[config.mk]
export PLATFORM = asap7
export DESIGN_NAME = uart_rx_fifo
export DESIGN_NICKNAME = d
export VERILOG_FILES = /design/src/rtl/uart_pkg.sv /design/src/rtl/baud_tick_gen.sv /design/src/rtl/uart_rx_fifo.sv
export SDC_FILE = /design/constraint.sdc
export NUM_CORES = 1
export LEC_CHECK = 0
export BUFFER_PORTS_ARGS = -buffer_cell BUFx3_ASAP7_75t_R
export CAP_MARGIN = 30
export CORE_MARGIN = 2
export CORE_UTILIZATION = 46
export CORNER = BC
export DETAILED_ROUTE_END_ITERATION = 7
export HOLD_SLACK_MARGIN = 6.0
export MAX_ROUTING_LAYER = M5
export PLACE_DENSITY = 0.7
export RECOVER_POWER = 25
export SLEW_MARGIN = 20
export SYNTH_ARGS = -nofsm -noshare
export SYNTH_HDL_FRONTEND = slang
export SYNTH_HIERARCHICAL = 1
export SYNTH_MINIMUM_KEEP_SIZE = 0
export SYNTH_SLANG_ARGS = --single-unit
[constraint.sdc]
# times in ps, capacitances in fF
create_clock -name clk -period 250 [get_ports clk]
set_clock_uncertainty 15 [all_clocks]
set_input_delay 25 -clock clk [delete_from_list [all_inputs] [get_ports clk]]
set_output_delay 25 -clock clk [all_outputs]
set_load 1 [all_outputs]
[src/rtl/uart_pkg.sv]
// rtl/uart_pkg.sv - shared UART constants and receiver state encoding
package uart_pkg;

  typedef enum logic [1:0] {
    ST_IDLE  = 2'd0,
    ST_START = 2'd1,
    ST_DATA  = 2'd2,
    ST_STOP  = 2'd3
  } rx_state_e;

  localparam int DATA_BITS         = 8;
  localparam int DEF_OVERSAMPLE    = 16;
  localparam int DEF_CLKS_PER_TICK = 2;

endpackage

[src/rtl/baud_tick_gen.sv]
// rtl/baud_tick_gen.sv - free-running divider giving a one-clk oversample tick
module baud_tick_gen #(
  parameter int CLKS_PER_TICK = 2
) (
  input  logic clk,
  input  logic reset,
  output logic tick
);

  localparam int CW = (CLKS_PER_TICK > 1) ? $clog2(CLKS_PER_TICK) : 1;
  localparam logic [CW-1:0] CNT_LAST = CW'(CLKS_PER_TICK - 1);

  logic [CW-1:0] cnt;

  // Wrap the divider at CLKS_PER_TICK-1; the tick marks the wrap cycle.
  always_ff @(posedge clk or negedge reset) begin
    if (!reset) begin
      cnt <= '0;
    end else if (cnt == CNT_LAST) begin
      cnt <= '0;
    end else begin
      cnt <= cnt + CW'(1);
    end
  end

  assign tick = (cnt == CNT_LAST);

endmodule

[src/rtl/uart_rx_fifo.sv]
// rtl/uart_rx_fifo.sv - 8N1 oversampling receiver with FWFT byte FIFO; stop-bit check under UART_RX_FRAME_CHECK_EN
module uart_rx_fifo
  import uart_pkg::*;
#(
  parameter int CLKS_PER_TICK = DEF_CLKS_PER_TICK,
  parameter int OVERSAMPLE    = DEF_OVERSAMPLE,
  parameter int FIFO_AW       = 2
) (
  input  logic                 clk,
  input  logic                 reset,
  input  logic                 rx,
  input  logic                 rd_en,
  output logic [DATA_BITS-1:0] rd_data,
  output logic                 rx_empty,
  output logic                 rx_full,
  output logic                 overrun,
  output logic                 frame_err
);

  localparam int SW    = $clog2(OVERSAMPLE);
  localparam int NW    = $clog2(DATA_BITS);
  localparam int DEPTH = 1 << FIFO_AW;

  localparam logic [SW-1:0] S_MID  = SW'(OVERSAMPLE / 2 - 1);
  localparam logic [SW-1:0] S_LAST = SW'(OVERSAMPLE - 1);
  localparam logic [NW-1:0] N_LAST = NW'(DATA_BITS - 1);

  logic rx_meta;
  logic rxs;
  logic tick;

  rx_state_e            state, state_n;
  logic [SW-1:0]        s, s_n;
  logic [NW-1:0]        n, n_n;
  logic [DATA_BITS-1:0] b, b_n;
  logic                 stop_sample;
  logic                 push_req;

  logic [DATA_BITS-1:0] mem [DEPTH];
  logic [FIFO_AW:0]     wr_ptr;
  logic [FIFO_AW:0]     rd_ptr;
  logic                 do_push;
  logic                 do_pop;

  // Two-flop synchronizer; both stages idle high so reset never looks like a start bit.
  always_ff @(posedge clk or negedge reset) begin
    if (!reset) begin
      rx_meta <= 1'b1;
      rxs     <= 1'b1;
    end else begin
      rx_meta <= rx;
      rxs     <= rx_meta;
    end
  end

  baud_tick_gen #(
    .CLKS_PER_TICK(CLKS_PER_TICK)
  ) u_tick (
    .clk  (clk),
    .reset(reset),
    .tick (tick)
  );

  // Receiver state, tick count, bit count and shift register.
  always_ff @(posedge clk or negedge reset) begin
    if (!reset) begin
      state <= ST_IDLE;
      s     <= '0;
      n     <= '0;
      b     <= '0;
    end else begin
      state <= state_n;
      s     <= s_n;
      n     <= n_n;
      b     <= b_n;
    end
  end

  // Deframing: align on the start-bit centre, then sample once per bit time.
  always_comb begin
    state_n     = state;
    s_n         = s;
    n_n         = n;
    b_n         = b;
    stop_sample = 1'b0;
    case (state)
      ST_IDLE: begin
        if (!rxs) begin
          state_n = ST_START;
          s_n     = '0;
        end
      end
      ST_START: begin
        if (tick) begin
          if (s == S_MID) begin
            if (!rxs) begin
              state_n = ST_DATA;
              s_n     = '0;
              n_n     = '0;
            end else begin
              state_n = ST_IDLE;
            end
          end else begin
            s_n = s + SW'(1);
          end
        end
      end
      ST_DATA: begin
        if (tick) begin
          if (s == S_LAST) begin
            b_n = {rxs, b[DATA_BITS-1:1]};
            s_n = '0;
            n_n = n + NW'(1);
            if (n == N_LAST) begin
              state_n = ST_STOP;
            end
          end else begin
            s_n = s + SW'(1);
          end
        end
      end
      ST_STOP: begin
        if (tick) begin
          if (s == S_LAST) begin
            stop_sample = 1'b1;
            state_n     = ST_IDLE;
          end else begin
            s_n = s + SW'(1);
          end
        end
      end
      default: begin
        state_n = ST_IDLE;
      end
    endcase
  end

`ifdef UART_RX_FRAME_CHECK_EN
  logic frame_err_q;

  assign push_req = stop_sample && rxs;

  // A low stop bit drops the byte and flags it for one cycle.
  always_ff @(posedge clk or negedge reset) begin
    if (!reset) begin
      frame_err_q <= 1'b0;
    end else begin
      frame_err_q <= stop_sample && !rxs;
    end
  end

  assign frame_err = frame_err_q;
`else
  assign push_req  = stop_sample;
  assign frame_err = 1'b0;
`endif

  assign rx_empty = (wr_ptr == rd_ptr);
  assign rx_full  = (wr_ptr[FIFO_AW] != rd_ptr[FIFO_AW]) &&
                    (wr_ptr[FIFO_AW-1:0] == rd_ptr[FIFO_AW-1:0]);
  assign rd_data  = mem[rd_ptr[FIFO_AW-1:0]];

  // A pop in the same cycle frees the slot, so a push into a full FIFO can still land.
  assign do_pop  = rd_en && !rx_empty;
  assign do_push = push_req && (!rx_full || do_pop);

  // FIFO storage is not reset; contents are only visible through non-empty pointers.
  always_ff @(posedge clk) begin
    if (do_push) begin
      mem[wr_ptr[FIFO_AW-1:0]] <= b;
    end
  end

  // Pointer update and overrun pulse for bytes that found no room.
  always_ff @(posedge clk or negedge reset) begin
    if (!reset) begin
      wr_ptr  <= '0;
      rd_ptr  <= '0;
      overrun <= 1'b0;
    end else begin
      if (do_push) begin
        wr_ptr <= wr_ptr + (FIFO_AW + 1)'(1);
      end
      if (do_pop) begin
        rd_ptr <= rd_ptr + (FIFO_AW + 1)'(1);
      end
      overrun <= push_req && rx_full && !do_pop;
    end
  end

endmodule
Yosys cells after proc, flatten, opt, wreduce, memory -nomap -nowiden --
Memories as Yosys holds them, arrays and structs flattened. Cells that the tools add are included. Widths: inputs -> output; s select.
Word-level totals: register bits 27, latch bits 0, RAM bits 32, bits in read-only memories 0, bits of input ports 4, output and inout bits 12, word-level logic and storage cells 80, memories kept 1
Operators by class: add/sub/neg operators 5, multiply operators 0, divide/modulo/power cells 0, $lt $le $gt $ge 0, eq/ne operators 19, shifts and indexed selects 0, muxes and demuxes 30, bitwise gates (word level) 0, reductions and logical operators 15
Memory list:
- mem | depth 4, bits a word 8, rd ports 1, clocked after Yosys merged registers in 0, wr ports 1, line uart_rx_fifo.sv:39 | logic [DATA_BITS-1:0] mem [DEPTH];
Operators by type and width (count):
- $mux 4 | 7
- $mux 2 | 9
- $pmux 4 s4 | 1
- $mux 3 | 5
- $ne 2x2->1 const B | 7
- $add 3x1->3 const B | 3
- $pmux 2 s4 | 1
- $reduce_and 8->1 | 1
- $mux 1 | 6
- $ne 2x1->1 const B | 3
- $pmux 3 s2 | 1
- $reduce_and 6->1 | 1
- $logic_and 1x1->1 | 5
- $add 4x1->4 const B | 1
- $eq 2x2->1 const B | 2
- $eq 4x3->1 const B | 1
- $eq 4x4->1 const B | 1
- $reduce_and 4->1 | 1
- $eq 3x3->1 | 1
- $eq 3x3->1 const B | 1
- $logic_not 1->1 | 3
- $reduce_and 3->1 | 1
- $eq 2x1->1 const B | 1
- $eq 2x2->1 | 1
- other kinds (5) | 5

Logic depth before layout (Yosys ltp) --
Gate-level depths: netlist (run 1).
depth in word-level cells 7, mapped depth 8, mapped depth without buffers 5

By module --
Netlist (run 1), hierarchy kept.
Modules (own cells, without submodules):
- uart_rx_fifo | times used 1, cells each 353, area each 45.767 µm², sequential area each 19.187 µm²
- baud_tick_gen | times used 1, cells each 3, area each 0.496 µm², sequential area each 0.379 µm²

Worst setup path after synthesis (run 1) --
OpenSTA, ideal clock, no wires.
path type flip-flop to flip-flop, start point register s[0], end point memory mem[2][0], setup time 15.1 ps, arrival time 178.1 ps, required time 219.9 ps, setup slack 41.8 ps, cell stages (with the launch flop) 6, path buffers 1, clock period less this slack 208.2 ps, path through DFFASRHQNx1 > NOR3x1 > BUFx2 > AND4x1 > AND4x1 > OA21x2
On the way: word-level cells in the longest chain between the ends 7
RTL lines:
- start: declaration | line uart_rx_fifo.sv:33 | logic [SW-1:0] s, s_n;
- start signal: assignment | line uart_rx_fifo.sv:73 | s <= s_n;
- $eq 4x4->1 | line uart_rx_fifo.sv:124 | if (s == S_LAST) begin
- $mux 1 | line uart_rx_fifo.sv:124
- $mux 1 | line uart_rx_fifo.sv:123 | if (tick) begin
- $mux 1 | line uart_rx_fifo.sv:86 | case (state)
- $logic_and 1x1->1 | line uart_rx_fifo.sv:165 | assign do_push = push_req && (!rx_full || do_pop);
- $mux 1 | line uart_rx_fifo.sv:169 | if (do_push) begin
- $mux 1 (implied by the code) | line uart_rx_fifo.sv:170 | mem[wr_ptr[FIFO_AW-1:0]] <= b;
- end: declaration | line uart_rx_fifo.sv:39
Every way passes these cells.

Final worst setup path (run 1) --
start point register rd_ptr[1], end point output port rd_data[5]
On the way: word-level cells in the longest chain between the ends 1
RTL lines:
- start: declaration | line uart_rx_fifo.sv:41 | logic [FIFO_AW:0] rd_ptr;
- start signal: assignment | line uart_rx_fifo.sv:185 | rd_ptr <= rd_ptr + (FIFO_AW + 1)'(1);
- $mem_v2 4x8
- end: declaration | line uart_rx_fifo.sv:13 | output logic [DATA_BITS-1:0] rd_data,
Every way passes these cells.

==> results by group, run 1 <==
Yosys
  • Count leader, synth: INVx1
  • Post-synth cell types: 39
  • Avg Inst Size Synth: 0.130 um^2
  • Commonest cells post-synth: 58 x INVx1, 44 x OA21x2, 40 x AO21x1
  • Register area share after synthesis: between 40% and 50%
  • Synth async-reset ratio: between 40% and 50%
  • Synth Register Bits: 59
  • Post-synthesis cell area: ~46 um^2
  • Top FF cell, synth: DFFHQNx1
  • Largest cells by area after synthesis: DFFASRHQNx1 22%, DFFHQNx1 20%, OA21x2 9.7%, AO21x1 7.6%, INVx1 5.5%
  • Yosys warnings: 33
  • Cell taking the most area after synthesis: DFFASRHQNx1
  • Synth top area share: about 22%
  • Cells after Synth: roughly 360

Worst hold path
  • WHS Endpoint: rx_meta
  • Hold path depth: 5
  • Hold Path Class: in2reg
  • Hold Startpoint: rx

Setup path
  • Crit Path Max Fanout: 32
  • FF-to-FF Start: rd_ptr[1]
  • Crit end category: primary output
  • R2R depth: 6
  • Reg2reg end: mem[3][0]
  • Arrival time worst endpoint: 203 ps
  • Critical Path Source: rd_ptr[1]
  • Worst EP required: 210 ps
  • Setup crit start kind: flop
  • Reg2reg setup slack: between 20 and 30 ps
  • CP Class: reg2out

Placed design
  • RD Place Congestion: 0.595
  • I/O Buffers: 14
  • Placed cells: ~450
  • HPWL Detailed: just over 600 um
  • DP Area: 49.4 um^2

Die
  • Die footprint: just under 200 um^2
  • Row count: 36
  • Placeable Area: between 90 and 100 um^2
  • Die Height: between 10 and 15 um
  • Die W: 14.0 um
  • Initial core utilization: 47.9%
  • Num ports: 16

Timing
  • Tmin final: between 200 and 250 ps
  • Final hold violation count: 0
  • Final Slew Violations: 0
  • Period utilization: between 90 and 100%
  • Worst Tran Pin Value: ~92 ps
  • Final setup viols: 0
  • Max Clock Freq: 4120 MHz
  • Slew margin rel.: a little under three quarters
  • Setup tns final: 0 ps
  • RSZ-0062 raised after global routing: no

CTS
  • Sink Count: between 50 and 60
  • CTS H-tree depth: 3
  • Maximum root-to-sink buffer count: 2
  • Clock insertion delay at the later pin of the skew report: ~45 ps
  • CTS tree: done
  • CTS Buf Count: 9
  • Worst-path clk slew: ~25 ps
  • Root Driver: BUFx2

Route
  • DR vias/cell: approximately 6.7
  • Post-route ant nets: 0
  • Pre-antenna DRT Iters: 4
  • Final WL: 859 um
  • WL/cell: around 1.8 um
  • Post-route DRC: 0
  • Initial DRC count: approximately 120
  • Routed vias: roughly 3.2k

Final layout
  • Design area: about 52 um^2
  • Layout cell share with drive strength beyond 1: between 30 and 40%
  • Area growth, synth to finish: 13.3%
  • Nets@finish: slightly above 400
  • Layout Cells excl Fill: a little under 500
  • Antenna cell count: 0

Power
  • Leakage: between 30 and 40 nW
  • Peak VDD IR: roughly 14 mV
  • Power Density: between 30000 and 40000 mW/mm^2

GRT
  • GRT Util Overall: slightly above 7%
  • Vias in the first global route: around 3k
  • First-pass GRT wire length: about 1400 um
  • Largest net degree at the start of global routing: 33
  • Grt total ovfl: 0

Outcome
  • Status: finished clean

Job
  • Max cap viols: 0
sequential cells by signal, indices dropped and copies added, names as in the netlist, 2 cells and up:
signal and count:
rd_ptr 3, b 8, wr_ptr 3, n 3, s 4, state 2
mem 32
worst max-delay path by stage:
stage | cells past startpoint | end
after floorplan | 5 | mem[2][0]
after global placement | 4 | mem[2][3]
after detailed placement | 4 | mem[2][5]
after CTS | 5 | rd_data[5]
after global routing | 5 | rd_data[5]
final | 5 | rd_data[5]
critical path, stage by stage (launching register included):
cell and delay, ps:
DFFASRHQNx1 53, BUFx6f 26, NAND2x1 9, OA211x2 27, AO21x1 17, BUFx3 13
cells by family after synthesis:
group,count (synthesis),synth area share (%)
and+or+nand+nor,93,19.3
AOI/OAI and AO/OA,108,24.0
buffers and inverters,81,9.96
other,3,0.284
DFF,59,42.3
xor gates and xnor gates,12,4.22
cell type report:
type	count	area [um^2]
well taps	72	2.10
repair buffers	34	2.86
flip-flops and latches	59	19.6
inverters	59	2.62
fillers	486	44.1
clock buffers	14	1.95
clock inverters	2	0.146
multi-input cells	213	22.0
tie cells	28	1.22
per-layer routing:
layer	vias up	routed length, um	part of all wire, %	global-route usage, %
M1	1274	-	-	-
M2	1766	371	43	12.8
M3	141	408	47	10.5
M4	20	54	6.3	1.29
M5	0	25	2.9	1.94
M6	0	0	0	-
M7	-	0	0	-
report_power, final:
group	internal [mW]	total [mW]	switching (mW)	leakage, nW
Combinational	0.370	0.735	0.365	22.3
Sequential	0.456	0.528	0.0728	8.35
Clock	0.199	0.340	0.141	1.76
layout by cell type (no fill, tap or decap), types with 4 or more instances in the layout:
master and instances:
INVx1 57, XOR2x2 4, AND3x1 12, AO21x1 40, XNOR2x2 6, AND4x1 5, OA21x2 44, OR3x1 12
OA211x2 12, NAND2x1 13, DFFHQNx1 32, DFFASRHQNx1 27, OR4x1 18, NOR2x1 14, TIEHIx1 27, BUFx3 21
BUFx2 22, AND2x2 6
stage by stage:
step                total power, mW  utilization [%]  worst slack, ps  hold slack (ps)
global route                   1.66             54.3             1.84             7.82
floorplan                      1.16                -             41.8            -15.8
detailed placement             1.26             51.1             31.9             10.3
CTS                            1.60             54.1             4.18             6.13
global placement               1.25             51.1             34.2             10.3
finish                         1.60             54.3             7.40             10.1
what timing repair did:
item,in CTS,in global routing
setup buffers,0,2
gates resized for setup,5,0
hold buffers,9,1
cloned,0,0
hold endpoints to repair,30,4
endpoints found under the setup margin,8,7
Note: power is estimated with default switching activity, not from simulation.
==> run 2: changes to the inputs <==
--- a/config.mk
+++ b/config.mk
@@ -5,6 +5,7 @@
 export SDC_FILE = /design/constraint.sdc
 export NUM_CORES = 1
 export LEC_CHECK = 0
+export ABC_AREA = 1
 export BUFFER_PORTS_ARGS = -buffer_cell BUFx3_ASAP7_75t_R
 export CAP_MARGIN = 30
 export CORE_MARGIN = 2
==> run 2 against run 1 <==
Net effect:
- power down 29%
- core utilization up 0.43 points
- register-to-register slack worse by 2 ps
- routed wire length down 15%
- flip-flop and latch count unchanged
- critical path type unchanged
- highest routed layer unchanged
==> results by group, run 2 <==
Outcome
  • Status: finished clean

Power
  • Sequential share of power: 35.2% (+2.3 points)
  • Clock network power share: 28.2% (+7.0 points)
  • P_int: 693 uW (-32%)
  • Net Sw Frac: 39.1% (+3.0 points)
  • Comb pwr share: 36.5% (-9.4 points)
  • Power Density: 21300 mW/mm^2 (-30%)
  • Pwr Total: 1.14 mW (-29%)
  • Sw Pwr: 445 uW (-23%)
  • Leakage: 30.0 nW (-7.7%)
  • Peak VDD IR: 8.01 mV (-43%)

Route
  • Initial DRC count: 71 (-38%)
  • WL/cell: 1.56 um (-13%)
  • Routed vias: 2893 (-9.6%)
  • Post-route ant nets: 0 (unchanged)
  • Final WL: 734 um (-15%)
  • DR vias/cell: 6.16 (-7.5%)
  • Post-route DRC: 0 (unchanged)
  • Pre-antenna DRT Iters: 2 (-2)

GRT
  • First-pass GRT wire length: 1250 um (-11%)
  • Busiest grt layer: M2
  • GRT Util Overall: 6.18% (-0.88 points)
  • Vias in the first global route: 2739 (-7.8%)
  • M2 track demand over resource: 10.4% (-2.3 points)
  • M4 usage: 1.71% (+0.43 points)
  • Largest net degree at the start of global routing: 29 (-12%)
  • Grt total ovfl: 0 (unchanged)
  • M3 usage: 9.72% (-0.73 points)

Worst hold path
  • Hold Path Class: in2async

Final layout
  • Nets@finish: 397 (-2.7%)
  • Layout cell share with drive strength beyond 1: 20.4% (-12 points)
  • Layout Cells excl Fill: 470 (-2.3%)
  • Commonest non-fill, non-tap cell in the layout: OAI21x1
  • Area growth, synth to finish: 12.9%
  • Antenna cell count: 0 (unchanged)
  • Commonest cells after routing, fill and taps aside: 81 x OAI21x1, 52 x INVx1, 32 x DFFHQNx1
  • Max reg flops: 32 (unchanged)

Yosys
  • Cell taking the most area after synthesis: DFFASRHQNx1
  • Post-synthesis cell area: 47.3 um^2 (+2.3%)
  • Yosys warnings: 33 (unchanged)
  • Count leader, synth: OAI21x1
  • Commonest cells post-synth: 81 x OAI21x1, 52 x INVx1, 32 x DFFHQNx1
  • Post-synth cell types: 29 (-26%)
  • Largest cells by area after synthesis: DFFASRHQNx1 22%, OAI21x1 20%, DFFHQNx1 20%, AO21x1 5.4%, INVx1 4.8%
  • Cells after Synth: 343 (-3.7%)
  • Synth async-reset ratio: 45.8% (unchanged)
  • Register area share after synthesis: 41.4% (-0.94 points)
  • Synth Register Bits: 59 (unchanged)
  • Synth top area share: 21.6% (-0.49 points)
  • Top FF cell, synth: DFFHQNx1
  • Avg Inst Size Synth: 0.138 um^2 (+6.1%)

Timing
  • Final hold violation count: 0 (unchanged)
  • Slew margin rel.: 71.5% (+0.34 points)
  • Period utilization: 96.2% (-0.82 points)
  • Setup tns final: 0 ps (unchanged)
  • RSZ-0062 raised after global routing: no
  • Worst Tran Pin Value: 91.1 ps (-1.10 ps)
  • Setup WS post-layout: 9.45 ps (+2.05 ps)
  • Tmin final: 241 ps (-2.05 ps)
  • Final setup viols: 0 (unchanged)
  • Final Slew Violations: 0 (unchanged)
  • Max Clock Freq: 4160 MHz (+0.85%)

Setup path
  • Crit path max-delay family: flip-flops
  • WP depth: 5 (unchanged)
  • CP Class: reg2out
  • Worst EP required: 210 ps (about the same)
  • Arrival time worst endpoint: 201 ps (-2 ps)
  • Setup crit start kind: flop
  • R2R depth: 7 (+1)
  • Most Frequent Cell on Critical Path: BUFx3
  • Crit-path max cell delay: 51 ps (-2 ps)
  • Crit Path Max Fanout: 11 (-66%)
  • Crit-path cells: BUFx3, NOR2x2, AO22x1, AO21x1, BUFx3
  • FF-to-FF Start: rd_ptr[0]
  • Buffers & Inverters on Critical Path: 2 (unchanged)
  • Reg2reg end: wr_ptr[1]
  • Worst path slowest cell: DFFASRHQNx1
  • Crit end category: primary output
  • Reg2reg setup slack: 26 ps (-2 ps)

Placed design
  • HPWL Detailed: 545 um (-10%)
  • Pre-CTS WS: 34.4 ps (+2.49 ps)
  • Placed cells: 441 (-2.6%)
  • RD Place Congestion: 0.576 (-3.3%)
  • I/O Buffers: 14 (unchanged)

Die
  • Placeable Area: 97.6 um^2 (+1.1%)
  • Die footprint: 200 um^2 (+1.6%)
  • Num ports: 16 (unchanged)
  • Die Height: 14.1 um (+0.81%)
  • Die W: 14.1 um (+0.81%)
  • Row count: 36 (unchanged)
  • Initial core utilization: 48.5% (+0.56 points)

CTS
  • CTS H-tree depth: 3 (unchanged)
  • CTS Buf Count: 9 (unchanged)
  • Sink Count: 59 (unchanged)
  • Worst-path clk slew: 26 ps (about the same)
  • Clock insertion delay at the later pin of the skew report: 46 ps (about the same)
  • Maximum root-to-sink buffer count: 2 (unchanged)
  • Root Driver: BUFx2
  • CTS tree: done

Job
  • Max cap viols: 0 (unchanged)
[run 2: cell count changes in the layout (fill, tap and decap cells not counted), sizes merged, moves of 11 or more]
cell	change
AO21	-11
NOR2	+14
OA211	-12
AND3	-11
OA21	-39
OAI21	+78
OR3	-13
OR4	-19
[run 2: metal layers]
metal	vias up	wire, um
M2	1607	309
M3	90	368
M7	-	0
M4	21	42
M6	0	0
M1	1175	-
M5	0	14
[run 2: final cells by class]
type | count | area, um^2
fill | 503 | 44.2
sequential | 59 | 19.6
tap | 72 | 2.10
multi-input combinational | 204 | 23.2
clock inverter | 3 | 0.277
clock buffer | 13 | 1.68
tie | 28 | 1.22
inverter | 58 | 2.64
timing repair buffer | 33 | 2.78
[run 2: worst max-delay path by stage]
stage / to / from / slack [ps]
after CTS: rd_data[2] / rd_ptr[1] / 0.7
after global placement: b[7] / s[2] / 37
after detailed placement: b[7] / s[2] / 34
final: rd_data[2] / rd_ptr[1] / 9
after floorplan: mem[1][6] / s[0] / 47
after global routing: rd_data[4] / rd_ptr[1] / 0.05
[run 2: cell families (layout without fill, tap and decap cells)]
| kind of cell | after synthesis | count (layout) | synth area share [%] |
|---|---|---|---|
| compound gates | 133 | 133 | 31.3 |
| buf+inv | 77 | 107 | 9.68 |
| simple gates | 62 | 62 | 14.3 |
| flops | 59 | 59 | 41.4 |
| xor+xnor | 9 | 9 | 3.08 |
| other cells | 3 | 28 | 0.277 |
[run 2: timing repair]
action / 4_1_cts / 5_1_grt
hold buffers: 9 / 1
endpoints found under the setup margin: 8 / 8
resized for setup: 1 / 1
hold endpoints to repair: 36 / 1
gates cloned: 0 / 0
pin swaps: 0 / 0
setup buffers: 3 / 0
[run 2: tightest hold or removal path: stages]
cell,delay (ps)
BUFx2,10
BUFx2,11
BUFx2,12
BUFx2,41
[run 2: power groups by stage]
stage / registers (mW) / clock network, mW / logic [mW]
4_1_cts: 0.401 / 0.326 / 0.415
2_1_floorplan: 0.405 / 0 / 0.376
3_5_place_dp: 0.418 / 0 / 0.387
3_3_place_gp: 0.417 / 0 / 0.386
6_report: 0.401 / 0.321 / 0.416
5_1_grt: 0.404 / 0.337 / 0.436
[run 2: stage by stage]
step / hold WS, ps / cell area, um^2 / util (%)
finish: 8.96 / 53.4 / 54.7
detailed placement: 10.5 / 50.4 / 51.6
global placement: 10.4 / 50.4 / 51.6
global route: 6.43 / 53.4 / 54.7
CTS: 6.50 / 53.3 / 54.6
floorplan: -15.8 / 48.4 / -
